`config.mk`:
```
export PLATFORM = ihp-sg13g2
export DESIGN_NAME = systolic_sched
export DESIGN_NICKNAME = d
export VERILOG_FILES = /design/src/rtl/systolic_sched_pkg.sv /design/src/rtl/systolic_sched_addr_gen.sv /design/src/rtl/systolic_sched.sv
export SDC_FILE = /design/constraint.sdc
export NUM_CORES = 1
export LEC_CHECK = 0
export BUFFER_PORTS_ARGS = -buffer_cell sg13g2_buf_2
export CAP_MARGIN = 25
export CORE_MARGIN = 24
export CORE_UTILIZATION = 59
export CTS_BUF_LIST = sg13g2_buf_4 sg13g2_buf_8 sg13g2_buf_16
export CTS_CLUSTER_DIAMETER = 80
export DETAILED_ROUTE_END_ITERATION = 8
export PLACE_DENSITY_LB_ADDON = 0.08
export SKIP_LAST_GASP = 1
export SLEW_MARGIN = 15
export SYNTH_ARGS = -nofsm -noshare
export SYNTH_HDL_FRONTEND = slang
export SYNTH_HIERARCHICAL = 1
export SYNTH_SLANG_ARGS = --single-unit
```
`constraint.sdc`:
```
create_clock -name clk -period 2.85 [get_ports clk]
set_input_delay 0.855 -clock clk [delete_from_list [all_inputs] [get_ports clk]]
set_output_delay 0.855 -clock clk [all_outputs]
set_load 0.005 [all_outputs]
```
`src/rtl/systolic_sched_pkg.sv`:
```
// Shared definitions for the systolic array scheduler: FSM encoding and default geometry.
// Optional cycle counter is enabled by defining SYSTOLIC_SCHED_PERF_EN.
package systolic_sched_pkg;

  localparam int N_DEFAULT             = 8;
  localparam int BP_WIDTH_DEFAULT      = 3;
  localparam int ADDRESS_WIDTH_DEFAULT = 10;
  localparam int MEM_AMOUNT_DEFAULT    = 4;

  typedef enum logic [2:0] {
    IDLE   = 3'd0,
    LOAD_S = 3'd1,
    STREAM = 3'd2,
    WAIT   = 3'd3,
    NEXT   = 3'd4
  } sched_state_e;

endpackage

```
`src/rtl/systolic_sched_addr_gen.sv`:
```
// Loadable up-counter that stops at a loaded terminal value; drives buffer read addresses.
module sched_addr_gen #(
  parameter int W = 4
) (
  input  logic         clk,
  input  logic         reset_i,
  input  logic         load,
  input  logic [W-1:0] load_val,
  input  logic [W-1:0] last_val,
  input  logic         en,
  output logic [W-1:0] cnt,
  output logic         term
);

  logic [W-1:0] cnt_q, cnt_d;
  logic [W-1:0] last_q, last_d;

  // Next count: load wins, otherwise advance until the terminal value is reached.
  always_comb begin
    cnt_d  = cnt_q;
    last_d = last_q;
    if (load) begin
      cnt_d  = load_val;
      last_d = last_val;
    end else if (en && !term) begin
      cnt_d = cnt_q + W'(1);
    end else begin
      cnt_d = cnt_q;
    end
  end

  // Counter state registers.
  always_ff @(posedge clk) begin
    if (reset_i) begin
      cnt_q  <= '0;
      last_q <= '0;
    end else begin
      cnt_q  <= cnt_d;
      last_q <= last_d;
    end
  end

  assign cnt  = cnt_q;
  assign term = (cnt_q == last_q);

endmodule

```
`src/rtl/systolic_sched.sv`:
```
// Job scheduler for a systolic alignment array: loads query blocks, streams the reference,
// waits for the array, repeats per block. SYSTOLIC_SCHED_PERF_EN adds a busy-cycle counter.
module systolic_sched
  import systolic_sched_pkg::*;
#(
  parameter int N             = N_DEFAULT,
  parameter int BP_WIDTH      = BP_WIDTH_DEFAULT,
  parameter int ADDRESS_WIDTH = ADDRESS_WIDTH_DEFAULT,
  parameter int MEM_AMOUNT    = MEM_AMOUNT_DEFAULT,
  parameter int LOG_N         = $clog2(N),
  parameter int BLK_WIDTH     = $clog2(MEM_AMOUNT)
) (
  input  logic                         clk,
  input  logic                         reset_i,
  input  logic                         start,
  input  logic [BLK_WIDTH+LOG_N:0]     qlen,
  input  logic [ADDRESS_WIDTH-1:0]     tlen,
  output logic [BLK_WIDTH+LOG_N-1:0]   q_addr,
  input  logic [BP_WIDTH-1:0]          q_data,
  output logic [ADDRESS_WIDTH-1:0]     r_addr,
  input  logic [BP_WIDTH-1:0]          r_data,
  output logic [BP_WIDTH-1:0]          S,
  output logic [BP_WIDTH-1:0]          T,
  output logic                         s_update,
  output logic                         valid,
  output logic                         ack,
  output logic                         new_seq,
  output logic                         use_s1,
  output logic [LOG_N-1:0]             PE_end,
  input  logic                         arr_busy,
  output logic                         sched_busy,
  output logic                         done,
  output logic                         err
`ifdef SYSTOLIC_SCHED_PERF_EN
  ,
  output logic [31:0]                  cycles
`endif
);

  localparam int QW = BLK_WIDTH + LOG_N + 1;
  localparam int AQ = BLK_WIDTH + LOG_N;
  localparam logic [QW-1:0] QLEN_MAX = QW'(N * MEM_AMOUNT);

  sched_state_e           state_q, state_d;
  logic [BLK_WIDTH-1:0]   blk_q, blk_d;
  logic [QW-1:0]          qlen_q, qlen_d;
  logic [ADDRESS_WIDTH-1:0] tlen_q, tlen_d;
  logic                   load_last_q, load_last_d;
  logic                   str_last_q, str_last_d;
  logic                   seen_busy_q, seen_busy_d;
  logic                   pad_q, pad_d;
  logic                   s_update_q, s_update_d;
  logic                   valid_q, valid_d;
  logic                   ack_q, ack_d;
  logic                   new_seq_q, new_seq_d;
  logic                   use_s1_q, use_s1_d;
  logic [LOG_N-1:0]       pe_end_q, pe_end_d;
  logic                   busy_q, busy_d;
  logic                   done_q, done_d;
  logic                   err_q, err_d;

  logic                   accept, enter;
  logic [BLK_WIDTH-1:0]   enter_blk;
  logic [QW-1:0]          blk_inc, blk_end, qlen_m1;
  logic                   q_en, r_load, r_en;
  logic [AQ-1:0]          q_cnt;
  logic                   q_term;
  logic [ADDRESS_WIDTH-1:0] r_cnt;
  logic                   r_term;

  sched_addr_gen #(.W(AQ)) u_q_addr (
    .clk      (clk),
    .reset_i  (reset_i),
    .load     (enter),
    .load_val ({enter_blk, {LOG_N{1'b0}}}),
    .last_val ({enter_blk, {LOG_N{1'b1}}}),
    .en       (q_en),
    .cnt      (q_cnt),
    .term     (q_term)
  );

  sched_addr_gen #(.W(ADDRESS_WIDTH)) u_r_addr (
    .clk      (clk),
    .reset_i  (reset_i),
    .load     (r_load),
    .load_val ({ADDRESS_WIDTH{1'b0}}),
    .last_val (tlen_q - ADDRESS_WIDTH'(1)),
    .en       (r_en),
    .cnt      (r_cnt),
    .term     (r_term)
  );

  // FSM next state and next values of every registered output.
  always_comb begin
    state_d     = state_q;
    blk_d       = blk_q;
    qlen_d      = qlen_q;
    tlen_d      = tlen_q;
    load_last_d = 1'b0;
    str_last_d  = 1'b0;
    pad_d       = 1'b0;
    s_update_d  = 1'b0;
    valid_d     = 1'b0;
    new_seq_d   = 1'b0;
    done_d      = 1'b0;
    err_d       = 1'b0;
    use_s1_d    = use_s1_q;
    pe_end_d    = pe_end_q;
    accept      = 1'b0;
    enter       = 1'b0;
    enter_blk   = '0;
    blk_inc     = QW'(blk_q) + QW'(1);
    q_en        = 1'b0;
    r_load      = 1'b0;
    r_en        = 1'b0;
    case (state_q)
      IDLE: begin
        if (start) begin
          if ((qlen == '0) || (tlen == '0) || (qlen > QLEN_MAX)) begin
            err_d = 1'b1;
          end else begin
            accept    = 1'b1;
            enter     = 1'b1;
            qlen_d    = qlen;
            tlen_d    = tlen;
            blk_d     = '0;
            new_seq_d = 1'b1;
            state_d   = LOAD_S;
          end
        end else begin
          state_d = IDLE;
        end
      end
      LOAD_S: begin
        // Address issued this cycle returns next cycle; the pad flag travels with it.
        q_en        = ~load_last_q;
        s_update_d  = ~load_last_q;
        pad_d       = ({1'b0, q_cnt} >= qlen_q);
        load_last_d = q_term & ~load_last_q;
        if (load_last_q) begin
          r_load  = 1'b1;
          state_d = STREAM;
        end else begin
          state_d = LOAD_S;
        end
      end
      STREAM: begin
        r_en       = ~str_last_q;
        valid_d    = ~str_last_q;
        str_last_d = r_term & ~str_last_q;
        if (str_last_q) begin
          state_d = WAIT;
        end else begin
          state_d = STREAM;
        end
      end
      WAIT: begin
        if (!arr_busy && seen_busy_q) begin
          state_d = NEXT;
        end else begin
          state_d = WAIT;
        end
      end
      NEXT: begin
        if ((blk_inc << LOG_N) >= qlen_q) begin
          done_d   = 1'b1;
          use_s1_d = ~use_s1_q;
          state_d  = IDLE;
        end else begin
          blk_d     = blk_inc[BLK_WIDTH-1:0];
          enter     = 1'b1;
          enter_blk = blk_inc[BLK_WIDTH-1:0];
          state_d   = LOAD_S;
        end
      end
      default: begin
        state_d = IDLE;
      end
    endcase
    blk_end = (QW'(enter_blk) + QW'(1)) << LOG_N;
    qlen_m1 = qlen_d - QW'(1);
    if (enter) begin
      pe_end_d    = (blk_end >= qlen_d) ? qlen_m1[LOG_N-1:0] : LOG_N'(N - 1);
      seen_busy_d = 1'b0;
    end else begin
      seen_busy_d = seen_busy_q | (arr_busy & (state_q != IDLE));
    end
    ack_d  = (state_d == LOAD_S) || (state_d == STREAM) || (state_d == WAIT);
    busy_d = (state_d != IDLE);
  end

  // FSM state and registered outputs.
  always_ff @(posedge clk) begin
    if (reset_i) begin
      state_q     <= IDLE;
      blk_q       <= '0;
      qlen_q      <= '0;
      tlen_q      <= '0;
      load_last_q <= 1'b0;
      str_last_q  <= 1'b0;
      seen_busy_q <= 1'b0;
      pad_q       <= 1'b0;
      s_update_q  <= 1'b0;
      valid_q     <= 1'b0;
      ack_q       <= 1'b0;
      new_seq_q   <= 1'b0;
      use_s1_q    <= 1'b0;
      pe_end_q    <= '0;
      busy_q      <= 1'b0;
      done_q      <= 1'b0;
      err_q       <= 1'b0;
    end else begin
      state_q     <= state_d;
      blk_q       <= blk_d;
      qlen_q      <= qlen_d;
      tlen_q      <= tlen_d;
      load_last_q <= load_last_d;
      str_last_q  <= str_last_d;
      seen_busy_q <= seen_busy_d;
      pad_q       <= pad_d;
      s_update_q  <= s_update_d;
      valid_q     <= valid_d;
      ack_q       <= ack_d;
      new_seq_q   <= new_seq_d;
      use_s1_q    <= use_s1_d;
      pe_end_q    <= pe_end_d;
      busy_q      <= busy_d;
      done_q      <= done_d;
      err_q       <= err_d;
    end
  end

  // Buffer data passes straight through, gated by registered strobes.
  assign S          = (s_update_q && !pad_q) ? q_data : '0;
  assign T          = valid_q ? r_data : '0;
  assign q_addr     = q_cnt;
  assign r_addr     = r_cnt;
  assign s_update   = s_update_q;
  assign valid      = valid_q;
  assign ack        = ack_q;
  assign new_seq    = new_seq_q;
  assign use_s1     = use_s1_q;
  assign PE_end     = pe_end_q;
  assign sched_busy = busy_q;
  assign done       = done_q;
  assign err        = err_q;

`ifdef SYSTOLIC_SCHED_PERF_EN
  logic [31:0] cycles_q, cycles_d;

  // Busy-cycle count: cleared on accept, saturating.
  always_comb begin
    if (accept) begin
      cycles_d = 32'd0;
    end else if (busy_q && (cycles_q != 32'hFFFF_FFFF)) begin
      cycles_d = cycles_q + 32'd1;
    end else begin
      cycles_d = cycles_q;
    end
  end

  // Busy-cycle counter register.
  always_ff @(posedge clk) begin
    if (reset_i) begin
      cycles_q <= 32'd0;
    end else begin
      cycles_q <= cycles_d;
    end
  end

  assign cycles = cycles_q;
`endif

endmodule

```
== Yosys cells after proc, flatten, opt, wreduce, memory -nomap -nowiden ==
Index checks and enable logic that the tools add are counted.
Storage, ports and cells
  flip-flop bits (word level): 66
  bits of input ports: 26
Operators by class
  reductions and logical operators: 29
  bitwise operators: 13
  add/sub/neg operators: 6
  equal/unequal tests: 12
  multiplexer cells: 31
  $lt $le $gt $ge: 4
Operators by type and width (count)
  $mux 3: 6
  $mux 6: 3
  $pmux 3 s5: 1
  $eq 3x2->1 const B: 4
  $ge 6x6->1: 2
  $mux 2: 6
  $reduce_or 2->1: 6
  $mux 1: 11
  $add 10x1->10 const B: 1
  $eq 10x10->1: 1
  $logic_not 10->1: 1
  $mux 5: 2
  $sub 10x1->10 const B: 1
  $not 1->1: 9
  $add 2x1->3 const B: 2
  $eq 3x1->1 const B: 2
  $ge 5x6->1: 1
  $gt 6x6->1 const B: 1
  $logic_not 6->1: 1
  $ne 2x2->1 const B: 3
  $reduce_bool 3->1: 2
  $add 5x1->5 const B: 1
  $eq 5x5->1: 1
  $logic_and 1x1->1: 4
  14 further kinds: 23

== Depth between registers and ports, before layout ==
Gate-level depths: netlist of the first run.
  depth after elaboration: 9
  mapped depth: 11
  mapped depth without buffers: 9

== Hierarchy ==
Netlist of the first run, hierarchy kept.
Modules (own cells, without submodules)
  systolic_sched: area each 3830.0 µm², cells each 257, instances 1
  sched_addr_gen (u_r_addr): area each 2347.8 µm², cells each 153, instances 1
  sched_addr_gen (u_q_addr): area each 1166.7 µm², cells each 79, instances 1

== Worst setup path after synthesis of the first run ==
No wires, ideal clock.
  path type: in2reg
  from: input port qlen[2]
  to: register u_q_addr.cnt_q[0], in the netlist u_q_addr/cnt[0]
  required time: 2.716 ns
  stages on the path: 10
  path slack: 0.541 ns
  arrival time: 2.174 ns
  path through: nor3_1 a21oi_1 nor4_2 a21oi_1 inv_1 buf_1 inv_1 nand2_1 or3_1 nand4_1
Between the ends
  word-level cells in the longest chain between the ends: 7
  elaborated cells between the ends (all ways): 8
  those cells by class: order compare: 1; mux: 3; reduce/logical: 4
RTL lines
  from (decl): line systolic_sched.sv:16  | input logic [BLK_WIDTH+LOG_N:0] qlen,
  parallel branches: the longest is 2 deep, another holds $gt 6x6->1
  $logic_or 1x1->1 (*): line systolic_sched.sv:119  | if ((qlen == '0) || (tlen == '0) || (qlen > QLEN_MAX)) begin
  $mux 1 (*): line systolic_sched.sv:119
  $mux 1 (*): line systolic_sched.sv:118  | if (start) begin
  $pmux 1 s2 (*): line systolic_sched.sv:116  | case (state_q)
  named net enter: line systolic_sched.sv:62  | logic accept, enter;
  $reduce_or 2->1 (no source line) (*)
  to (signal assigned): line systolic_sched_addr_gen.sv:38  | cnt_q <= cnt_d;
  to (decl): line systolic_sched_addr_gen.sv:15  | logic [W-1:0] cnt_q, cnt_d;
Mark *: on every way through the listed nets, which the timed path passes.
A chain may end at the register's enable or synchronous reset.

== Worst setup path after layout of the first run ==
  from: input port qlen[1]
  to: register u_q_addr.cnt_q[3], in the netlist u_q_addr/cnt[3]
Between the ends
  word-level cells in the longest chain between the ends: 7
  elaborated cells between the ends (all ways): 9
  those cells by class: order compare: 1; mux: 4; reduce/logical: 4
RTL lines (line)
  parallel branches: the longest is 2 deep, another holds $gt 6x6->1
  $logic_or 1x1->1 (*): systolic_sched.sv:119
  $mux 1 (*): systolic_sched.sv:119
  $mux 1 (*): systolic_sched.sv:118
  $pmux 1 s2 (*): systolic_sched.sv:116
  named net enter: systolic_sched.sv:62
  $mux 5 / $reduce_bool 2->1 (equally long branches)
Marks and branches as above.

==> results.cfg, run 1 <==
[route]
viasPerCell = 5.805
vias = 3849
dr_wl_metal3_um = 6337
dr.pass1.iters = 5
ant_nets = 0
route.metal4.wl_um = 507
routedWlPerCell_um = 21.55
drt_iter0_markers = 234
wl_um = 14290
wl_metal2_um = 7433
drc = 0

[power_and_ir_drop]
powerDensity_nw_per_um2 = 299.8
p_int_mw = 2.259
vdd_drop_max_v = 0.004443
sw_frac_of_total = 0.1849
p_clk_frac = 0.440
p_switching_mw = 0.5126
combPwrFrac = 0.081
leakage_nw = 204.8
sequentialPowerShare = 0.479
p_total_mw = 2.772

[place]
gp_congestion = 0.5520
placed_cells = 632
port_buffers = 57
hpwl_um = 10940

[finish]
antenna_cells = 0
nets = 677
drive_gt1_frac = 0.1373
stdcell_count = 663
post-route-util = 0.7845
syn_to_final_growth_pct = 25.89

[clocking]
clk_path_buf_depth = 2
cts_resized = 0
hold_buffers = 0
clk_latency_ns = 0.45
clk_pin_slew_worst_paths_ns = 0.04
post-cts-setup-buffers = 0
numCtsBuffers = 17
cts_tree = built
cts_sinks = 66
cts.htree.levels = 4
cts_root_buffer = buf_4

[critical_path]
arrival_ns = 2.47
path_class = in2reg
end_kind = flop
cp_top_family = simple AND/OR/NAND/NOR gates
crit_path_top_delay_cell = nor4_1
critical_path.max_stage_delay_ns = 0.25
crit_buf_inv = 4
cpMostUsedCell = buf_1
worstPathCellList = buf_2 -> or3_1 -> nor4_1 -> nor4_2 -> a21oi_1 -> inv_1 -> buf_1 -> buf_1 -> nor3_1 -> o21ai_1 -> nand3_1
cp.required_ns = 3.19
start_kind = input port
cp_max_fo = 7

[logic_synthesis]
syn_inst = 489
netlist_area_um2 = 7345
postSynthRegisterBits = 66
avgSynthCellArea_um2 = 15.02
ys_seq_area_frac = 0.4402
yosysWarningCount = 5
synthDistinctLibCells = 36
synth_ff_type = dfrbpq_1

[run]
maxCapViolCount = 0

[grt]
grt_pass1_vias = 3801
grt_util_all_layers = 0.07741
antenna_found_initial = 0
grt_max_degree = 17
grt_pass1_wl_um = 23170
overflow = 0

[outcome]
status = finished with violations
violations = max-fanout violations

[sta]
drv_fanout = 1
tightest_slew_ns = 0.4604
slew-limit-headroom = 0.8164
rsz0062_at_grt = no
setup_viol = 0
final.setup.tns_ns = 0
period_share = 0.7500
finalHoldViolCount = 0
fin_crit_ns = 2.138
fin_worst_skew_ns = 0.004514
maxSlewViolCount = 0
max_freq_ghz = 0.4678
hold_slack_ns = 0.3063

[floorplanning]
taps = 0
die_width_um = 159.6
die-area_um2 = 25460
coreArea_um2 = 11790
io_pins = 58
die-height_um = 159.6
num_rows = 28
initial_utilization = 0.6232

[hold_path]
min_path_type = reg2reg
-- power groups by stage --
stage | registers [mW] | clock network (mW) | logic, mW
after floorplan | 1.33 | 0 | 0.167
after global placement | 1.34 | 0 | 0.212
after detailed placement | 1.34 | 0 | 0.218
after CTS | 1.33 | 1.24 | 0.220
after global routing | 1.33 | 1.29 | 0.249
final | 1.33 | 1.22 | 0.224
-- cells by family (layout without fill, tap and decap cells) --
logic type,count (synthesis),count (layout),share of synthesized area
AND/OR/NAND/NOR,254,254,0.3330
AO/OA/AOI/OAI,89,89,0.1193
XOR/XNOR,26,26,0.05138
multiplexers,1,1,0.002717
buffers and inverters,49,145,0.04941
other,4,82,0.003953
flip-flops,66,66,0.4402
-- final timing paths --
path | from | to | slack, ns | cells past startpoint
worst max-delay path | qlen[1] | u_q_addr/cnt[3]$_SDFFE_PP0P_ | 0.71 | 11
worst min register to register | seen_busy_q$_SDFF_PP0_ | seen_busy_q$_SDFF_PP0_ | 0.31 | 2
worst max register to register | qlen_q[1]$_SDFF_PP0_ | u_q_addr/cnt[3]$_SDFFE_PP0P_ | 0.90 | 10
worst min-delay path | seen_busy_q$_SDFF_PP0_ | seen_busy_q$_SDFF_PP0_ | 0.31 | 2
-- tightest hold or removal path, delay by kind of cell, from the launching register on --
family           cells  cell delay, ns
DFF                  1            0.18
and+or+nand+nor      2            0.10
-- sequential cells by signal, indices dropped and copies added (netlist names), 3 cells and up --
register,flops
state_q,3
qlen_q,6
u_r_addr/last_q,10
u_r_addr/cnt,10
PE_end,3
u_q_addr/cnt,5
u_q_addr/last_q,5
tlen_q,10
-- per-stage QoR --
step	area [µm²]	setup slack, ns
finish	9246	0.7124
global route	9246	0.6063
CTS	9246	0.7790
detailed placement	8430	0.3641
global placement	8430	0.4462
floorplan	7911	0.5414
-- cells in the mapped netlist, types with 4 or more instances --
library cell  number  area, µm²
a21oi_1           50      453.6
a221oi_1           8      116.1
a22oi_1            4      43.39
and2_1            19      172.4
and3_1             5      63.50
and4_1            16      232.2
buf_1             16      116.1
dfrbpq_1          66       3233
inv_1             27      147.0
nand2_1           72      522.5
nand2b_1           9      81.65
nand3_1           10      90.72
nand3b_1           6      76.20
nand4_1            8      87.09
nor2_1            42      304.8
nor2b_1            6      54.43
nor3_1            19      172.4
nor4_1            13      141.5
nor4_2            11      239.5
o21ai_1           23      208.7
or2_1              8      72.58
or3_1              4      50.80
xnor2_1           12      174.2
xor2_1            14      203.2
-- metal layers --
layer,GRT usage,share of wire,up-vias
Metal1,-,-,2006
Metal2,0.1960,0.52,1731
Metal3,0.1212,0.44,110
Metal4,0.0008734,0.035,2
Metal5,0,0.00070,-
-- layout by cell type (no fill, tap or decap), drive strengths merged, types with 2 or more instances in the layout --
cell type  count
o21ai         23
and3           6
xor2          14
a21o           2
nand2b         9
and2          19
or2            8
dfrbpq        66
buf          104
nand3         10
or4            3
tiehi         69
or3            4
a221oi         8
xnor2         12
a21oi         52
a22oi          4
nand2         73
nand4          8
and4          16
nand3b         6
inv           41
tielo         13
nor2b          6
nor4          24
nor3          20
nor2          42
-- cell type report --
type,instances,area [µm²]
inverters,27,147.0
clock buffers,17,740.3
multi-input cells,370,3720
flip-flops and latches,66,3233
clock inverters,14,76.20
tie cells,82,595.1
repair buffers,87,734.8
fillers,546,2540
No activity file was read; power rests on OpenSTA's default activity.
==> run 2, diff against run 1 <==
==> constraint.sdc (replaced) <==
create_clock -name clk -period 2.2 [get_ports clk]
set_input_delay 0.66 -clock clk [delete_from_list [all_inputs] [get_ports clk]]
set_output_delay 0.66 -clock clk [all_outputs]
set_load 0.005 [all_outputs]
==> run 2 against run 1 <==
  * The run still ends with max-fanout violations unresolved
  * Register-to-register slack got worse by 0.36 ns
  * Cell count up 1.1%
  * Setup slack worse by 0.21 ns
  * Via count grew 0.18%
  * Sequential power increased by 29%
  * Global-route usage rose by 0.20 points
  * Critical path depth shrank 3
  * Wire length is 1.0% higher
  * Final area is 0.57% higher
  * Sequential cell count is the same
  * Critical endpoint is now PE_end[1]$_SDFFE_PP0P_
  * Largest cell class unchanged
  * Highest routed layer unchanged
==> results.cfg, run 2 (synthesis results as in run 1) <==
[critical_path]
worstReg2RegStart = state_q[0]$_SDFF_PP0_
worstPathCellList = buf_2 -> nor4_2 -> nand4_1 -> a221oi_1 -> and4_1 -> a22oi_1 -> a221oi_1 -> a21oi_1
setup.worst_path.start = tlen[3]
cp.required_ns = 2.53
end_kind = flop
start_kind = input port
cpMostUsedCell = a221oi_1
arrival_ns = 2.03
cp_max_fo = 3
crit_path_top_delay_cell = a221oi_1
critical_path.max_stage_delay_ns = 0.27
crit_buf_inv = 1
path_class = in2reg
cp_top_family = compound AO/OA/AOI/OAI gates

[clocking]
cts.htree.levels = 4
clk_pin_slew_worst_paths_ns = 0.03
cts_tree = built
clk_path_buf_depth = 2
cts_resized = 0
numCtsBuffers = 17
hold_buffers = 0
post-cts-setup-buffers = 0
cts_sinks = 66
cts_root_buffer = buf_4
clk_latency_ns = 0.46

[finish]
nets = 684
stdcell_count = 670
seq_area_um2 = 3233
drive_gt1_frac = 0.1373
multiInputGateArea_um2 = 3720
final_common_cell = nand2_1
final_cell_mix = nand2_1 (72), tiehi (69), dfrbpq_1 (66), buf_2 (58), a21oi_1 (50)
syn_to_final_growth_pct = 26.61
antenna_cells = 0
num-fill-cells = 510
fin_area_um2 = 9299

[sta]
fin_crit_ns = 1.703
setup_viol = 0
fin_ws_ns = 0.4975
slew-limit-headroom = 0.8688
max_freq_ghz = 0.5874
fin_worst_skew_ns = 0.008668
period_share = 0.7739
hold_slack_ns = 0.3149
finalHoldViolCount = 0
rsz0062_at_grt = no
tightest_slew_ns = 0.3289
maxSlewViolCount = 0
final.setup.tns_ns = 0
drv_fanout = 1

[route]
drt_iter0_markers = 272
vias = 3856
routedWlPerCell_um = 21.54
drc = 0
viasPerCell = 5.755
ant_nets = 0
dr.pass1.iters = 4
wl_um = 14430

[run]
maxCapViolCount = 0

[floorplanning]
num_rows = 28
die-height_um = 159.6
coreArea_um2 = 11790
initial_utilization = 0.6232
die_width_um = 159.6
taps = 0
io_pins = 58
die-area_um2 = 25460

[hold_path]
hp-start = seen_busy_q$_SDFF_PP0_
min_path_type = reg2reg

[grt]
grt_util_all_layers = 0.07936
grt_max_degree = 17
grt_pass1_vias = 3830
antenna_found_initial = 0
overflow = 0
grt_pass1_wl_um = 23890

[place]
placed_cells = 639
port_buffers = 57
hpwl_um = 10940
gp_congestion = 0.5529
place_area_um2 = 8482
dp_slack_ns = 0.08691

[outcome]
violations = max-fanout violations
status = finished with violations

[power_and_ir_drop]
powerDensity_nw_per_um2 = 386.3
vdd_drop_max_v = 0.007644
leakage_nw = 210.8
-- run 2: changes by cell type in the layout (fill, tap and decap cells not counted) --
cell,previous run,this run
buf_2,57,58
buf_1,30,36
-- run 2: worst reg2reg max path, stage by stage (launching register included) --
cell and delay [ns]:
dfrbpq_1 0.18, buf_1 0.14, nor3_2 0.22, nand2_2 0.15, nor4_2 0.17, a21oi_1 0.07
inv_1 0.15, buf_1 0.15, buf_2 0.13, nand3b_1 0.11, nand3_1 0.07
-- run 2: final cells by class --
cell class                 count  share of cell area
clock inverter                14            0.008195
sequential                    66              0.3477
timing repair buffer          94             0.08468
clock buffer                  17             0.07961
tie                           82             0.06400
multi-input combinational    370              0.4000
inverter                      27             0.01580
-- run 2: stage by stage --
step / utilization / power [mW]
after floorplan: - / 1.942
after global placement: 0.7197 / 2.014
after detailed placement: 0.7197 / 2.023
after CTS: 0.7889 / 3.609
after global routing: 0.7889 / 3.710
final: 0.7889 / 3.592
-- run 2: power by group --
group	internal [mW]	switching, mW
combinational	0.116	0.180
clock	1.13	0.446
sequential	1.68	0.0358
total	2.93	0.662
-- run 2: final timing paths --
| kind | slack, ns | endpoint | depth (start not counted) |
|---|---|---|---|
| worst min register to register | 0.31 | seen_busy_q$_SDFF_PP0_ | 2 |
| worst max register to register | 0.54 | u_q_addr/cnt[3]$_SDFFE_PP0P_ | 10 |
| worst min-delay path | 0.31 | seen_busy_q$_SDFF_PP0_ | 2 |
| worst max-delay path | 0.50 | PE_end[1]$_SDFFE_PP0P_ | 8 |
-- run 2: routing by layer --
metal   track usage  wire (µm)
Metal2       0.2009       7531
Metal4     0.002445        529
Metal5            0          2
Metal3       0.1231       6369
==> run 3, diff against run 2 <==
==> constraint.sdc (replaced) <==
create_clock -name clk -period 1.71 [get_ports clk]
set_input_delay 0.513 -clock clk [delete_from_list [all_inputs] [get_ports clk]]
set_output_delay 0.513 -clock clk [all_outputs]
set_load 0.005 [all_outputs]
==> run 3 against run 2 <==
  * The run still ends with max-fanout violations unresolved
  * Non-clock buffer count grew 33
  * Setup slack lost 0.39 ns
  * Worst hold slack lost 0.072 ns
  * Global-route usage grew 0.057 points
  * Sequential share of layout area shrank 1.1 points
  * Sequential power grew 28%
  * Final area grew 3.2%
  * Combinational power grew 36%
  * Critical path type is now reg2reg
  * Critical endpoint is now u_q_addr/cnt[4]$_SDFFE_PP0P_
==> results.cfg, run 3 (synthesis results as in run 1) <==
[hold_path]
hp-start = tlen[8]
hold_end = tlen_q[8]$_SDFFE_PP0P_
worstHoldPathCells = 3
min_path_type = in2reg

[critical_path]
reg2reg_depth = 10
rr_endpoint = u_q_addr/cnt[4]$_SDFFE_PP0P_
r2r_setup_slack_ns = 0.11
worstReg2RegStart = qlen_q[1]$_SDFF_PP0_
cp.required_ns = 2.02
cp_max_fo = 8
arrival_ns = 1.91
path_class = reg2reg
end_kind = flop
start_kind = flop

[route]
wl_metal2_um = 7694
routedWlPerCell_um = 20.88
viasPerCell = 5.640
drc = 0
ant_nets = 0
vias = 3965
drt_iter0_markers = 285
dr_wl_metal3_um = 6359
route.metal4.wl_um = 607
dr.pass1.iters = 4
wl_um = 14680

[finish]
drive_gt1_frac = 0.1508
final_cell_mix = nand2_1 (72), tiehi (69), dfrbpq_1 (66), buf_2 (64), buf_1 (62)
syn_to_final_growth_pct = 30.66
fin_area_um2 = 9596
final_common_cell = nand2_1
antenna_cells = 0
nets = 717

[power_and_ir_drop]
p_int_mw = 3.783
leakage_nw = 192.0
vdd_drop_max_v = 0.01730
p_total_mw = 4.639
p_switching_mw = 0.8565
sw_frac_of_total = 0.1846
combPwrFrac = 0.087
sequentialPowerShare = 0.477
p_clk_frac = 0.436
powerDensity_nw_per_um2 = 483.4

[sta]
finalHoldViolCount = 0
fin_worst_skew_ns = 0.008851
max_freq_ghz = 0.6243
tightest_slew_ns = 0.3274
drv_fanout = 1
rsz0062_at_grt = no
setup_viol = 0
period_share = 0.9368
slew-limit-headroom = 0.8694
fin_crit_ns = 1.602
maxSlewViolCount = 0

[grt]
grt-busiest-layer = Metal2
grt_pass1_wl_um = 24120
antenna_found_initial = 0
use_metal2 = 0.2030
grt_use_metal4 = 0.0005240
grt_pass1_vias = 3922
grt_util_all_layers = 0.07993
gr-usage-metal3 = 0.1249
grt_max_degree = 17
overflow = 0

[place]
hpwl_um = 11150
gp_congestion = 0.5483
place_area_um2 = 8754
port_buffers = 57

[outcome]
status = finished with violations
violations = max-fanout violations

[clocking]
numCtsBuffers = 17
clk_latency_ns = 0.45
cts_sinks = 66
clk_pin_slew_worst_paths_ns = 0.03
cts_root_buffer = buf_4
hold_buffers = 0
clk_path_buf_depth = 2
cts_tree = built
cts.htree.levels = 4

[floorplanning]
die-height_um = 159.6
coreArea_um2 = 11790
die_width_um = 159.6
io_pins = 58
taps = 0
die-area_um2 = 25460
num_rows = 28
initial_utilization = 0.6232

[run]
maxCapViolCount = 0
[run 3: changes by cell type in the layout (fill, tap and decap cells not counted)]
cell     delta
buf_2       +6
nor3_1      -2
buf_4       +1
inv_2       +2
nor3_2      +2
buf_1      +26
nor4_2      +1
a21oi_1     -2
a21oi_2     +2
inv_1       -2
nor4_1      -1
[run 3: repair_timing]
| item | CTS | global route |
|---|---|---|
| resized for setup | 0 | 2 |
| setup endpoints to repair | 0 | 13 |
| setup buffers | 0 | 2 |
[run 3: critical path, cell delays in order, from the launching register on]
cell      delay (ns)
dfrbpq_1        0.24
or3_1           0.17
a21oi_1         0.13
nor4_2          0.18
buf_2           0.15
a21oi_2         0.08
inv_2           0.07
buf_1           0.17
or2_1           0.12
a21oi_1         0.03
nor4_1          0.13
[run 3: worst max-delay path by stage]
stage                                         to  slack (ns)                  from  cells after the start
floorplan           u_q_addr/cnt[1]$_SDFFE_PP0P_        0.01               qlen[2]                      9
global placement          PE_end[2]$_SDFFE_PP0P_       -0.07               tlen[3]                      9
detailed placement        PE_end[2]$_SDFFE_PP0P_       -0.19               tlen[3]                      9
CTS                 u_q_addr/cnt[4]$_SDFFE_PP0P_        0.01  qlen_q[1]$_SDFF_PP0_                      9
global route        u_q_addr/cnt[4]$_SDFFE_PP0P_       0.009  qlen_q[1]$_SDFF_PP0_                     10
finish              u_q_addr/cnt[4]$_SDFFE_PP0P_        0.11  qlen_q[1]$_SDFF_PP0_                     10
[run 3: layer usage]
| metal | vias up | share of wire |
|---|---|---|
| Metal1 | 2088 | - |
| Metal2 | 1772 | 0.52 |
| Metal3 | 102 | 0.43 |
| Metal4 | 3 | 0.041 |
| Metal5 | - | 0.0012 |
[run 3: per-stage QoR]
stage | hold slack, ns | TNS [ns] | instances | setup WS (ns) | utilization
floorplan | 0.2829 | 0 | 567 | 0.01056 | -
global placement | 0.3000 | -0.2332 | 670 | -0.07451 | 0.7428
detailed placement | 0.3047 | -0.9634 | 670 | -0.1911 | 0.7428
CTS | 0.2256 | 0 | 701 | 0.01327 | 0.8120
global route | 0.2258 | 0 | 703 | 0.009321 | 0.8142
finish | 0.2424 | 0 | 703 | 0.1081 | 0.8142
[run 3: power by group through the flow]
stage	registers, mW	logic, mW	clock network [mW]
2_1_floorplan	2.22	0.280	0
3_3_place_gp	2.23	0.380	0
3_5_place_dp	2.23	0.391	0
4_1_cts	2.21	0.396	2.05
5_1_grt	2.22	0.453	2.13
6_report	2.21	0.404	2.02
[run 3: final cells by class]
type,instances,area [µm²]
Clock buffer,17,740.3
Clock inverter,14,76.20
Fill cell,508,2190
Inverter,27,150.6
Multi-Input combinational cell,370,3756
Sequential cell,66,3233
Tie cell,82,595.1
Timing Repair Buffer,127,1045
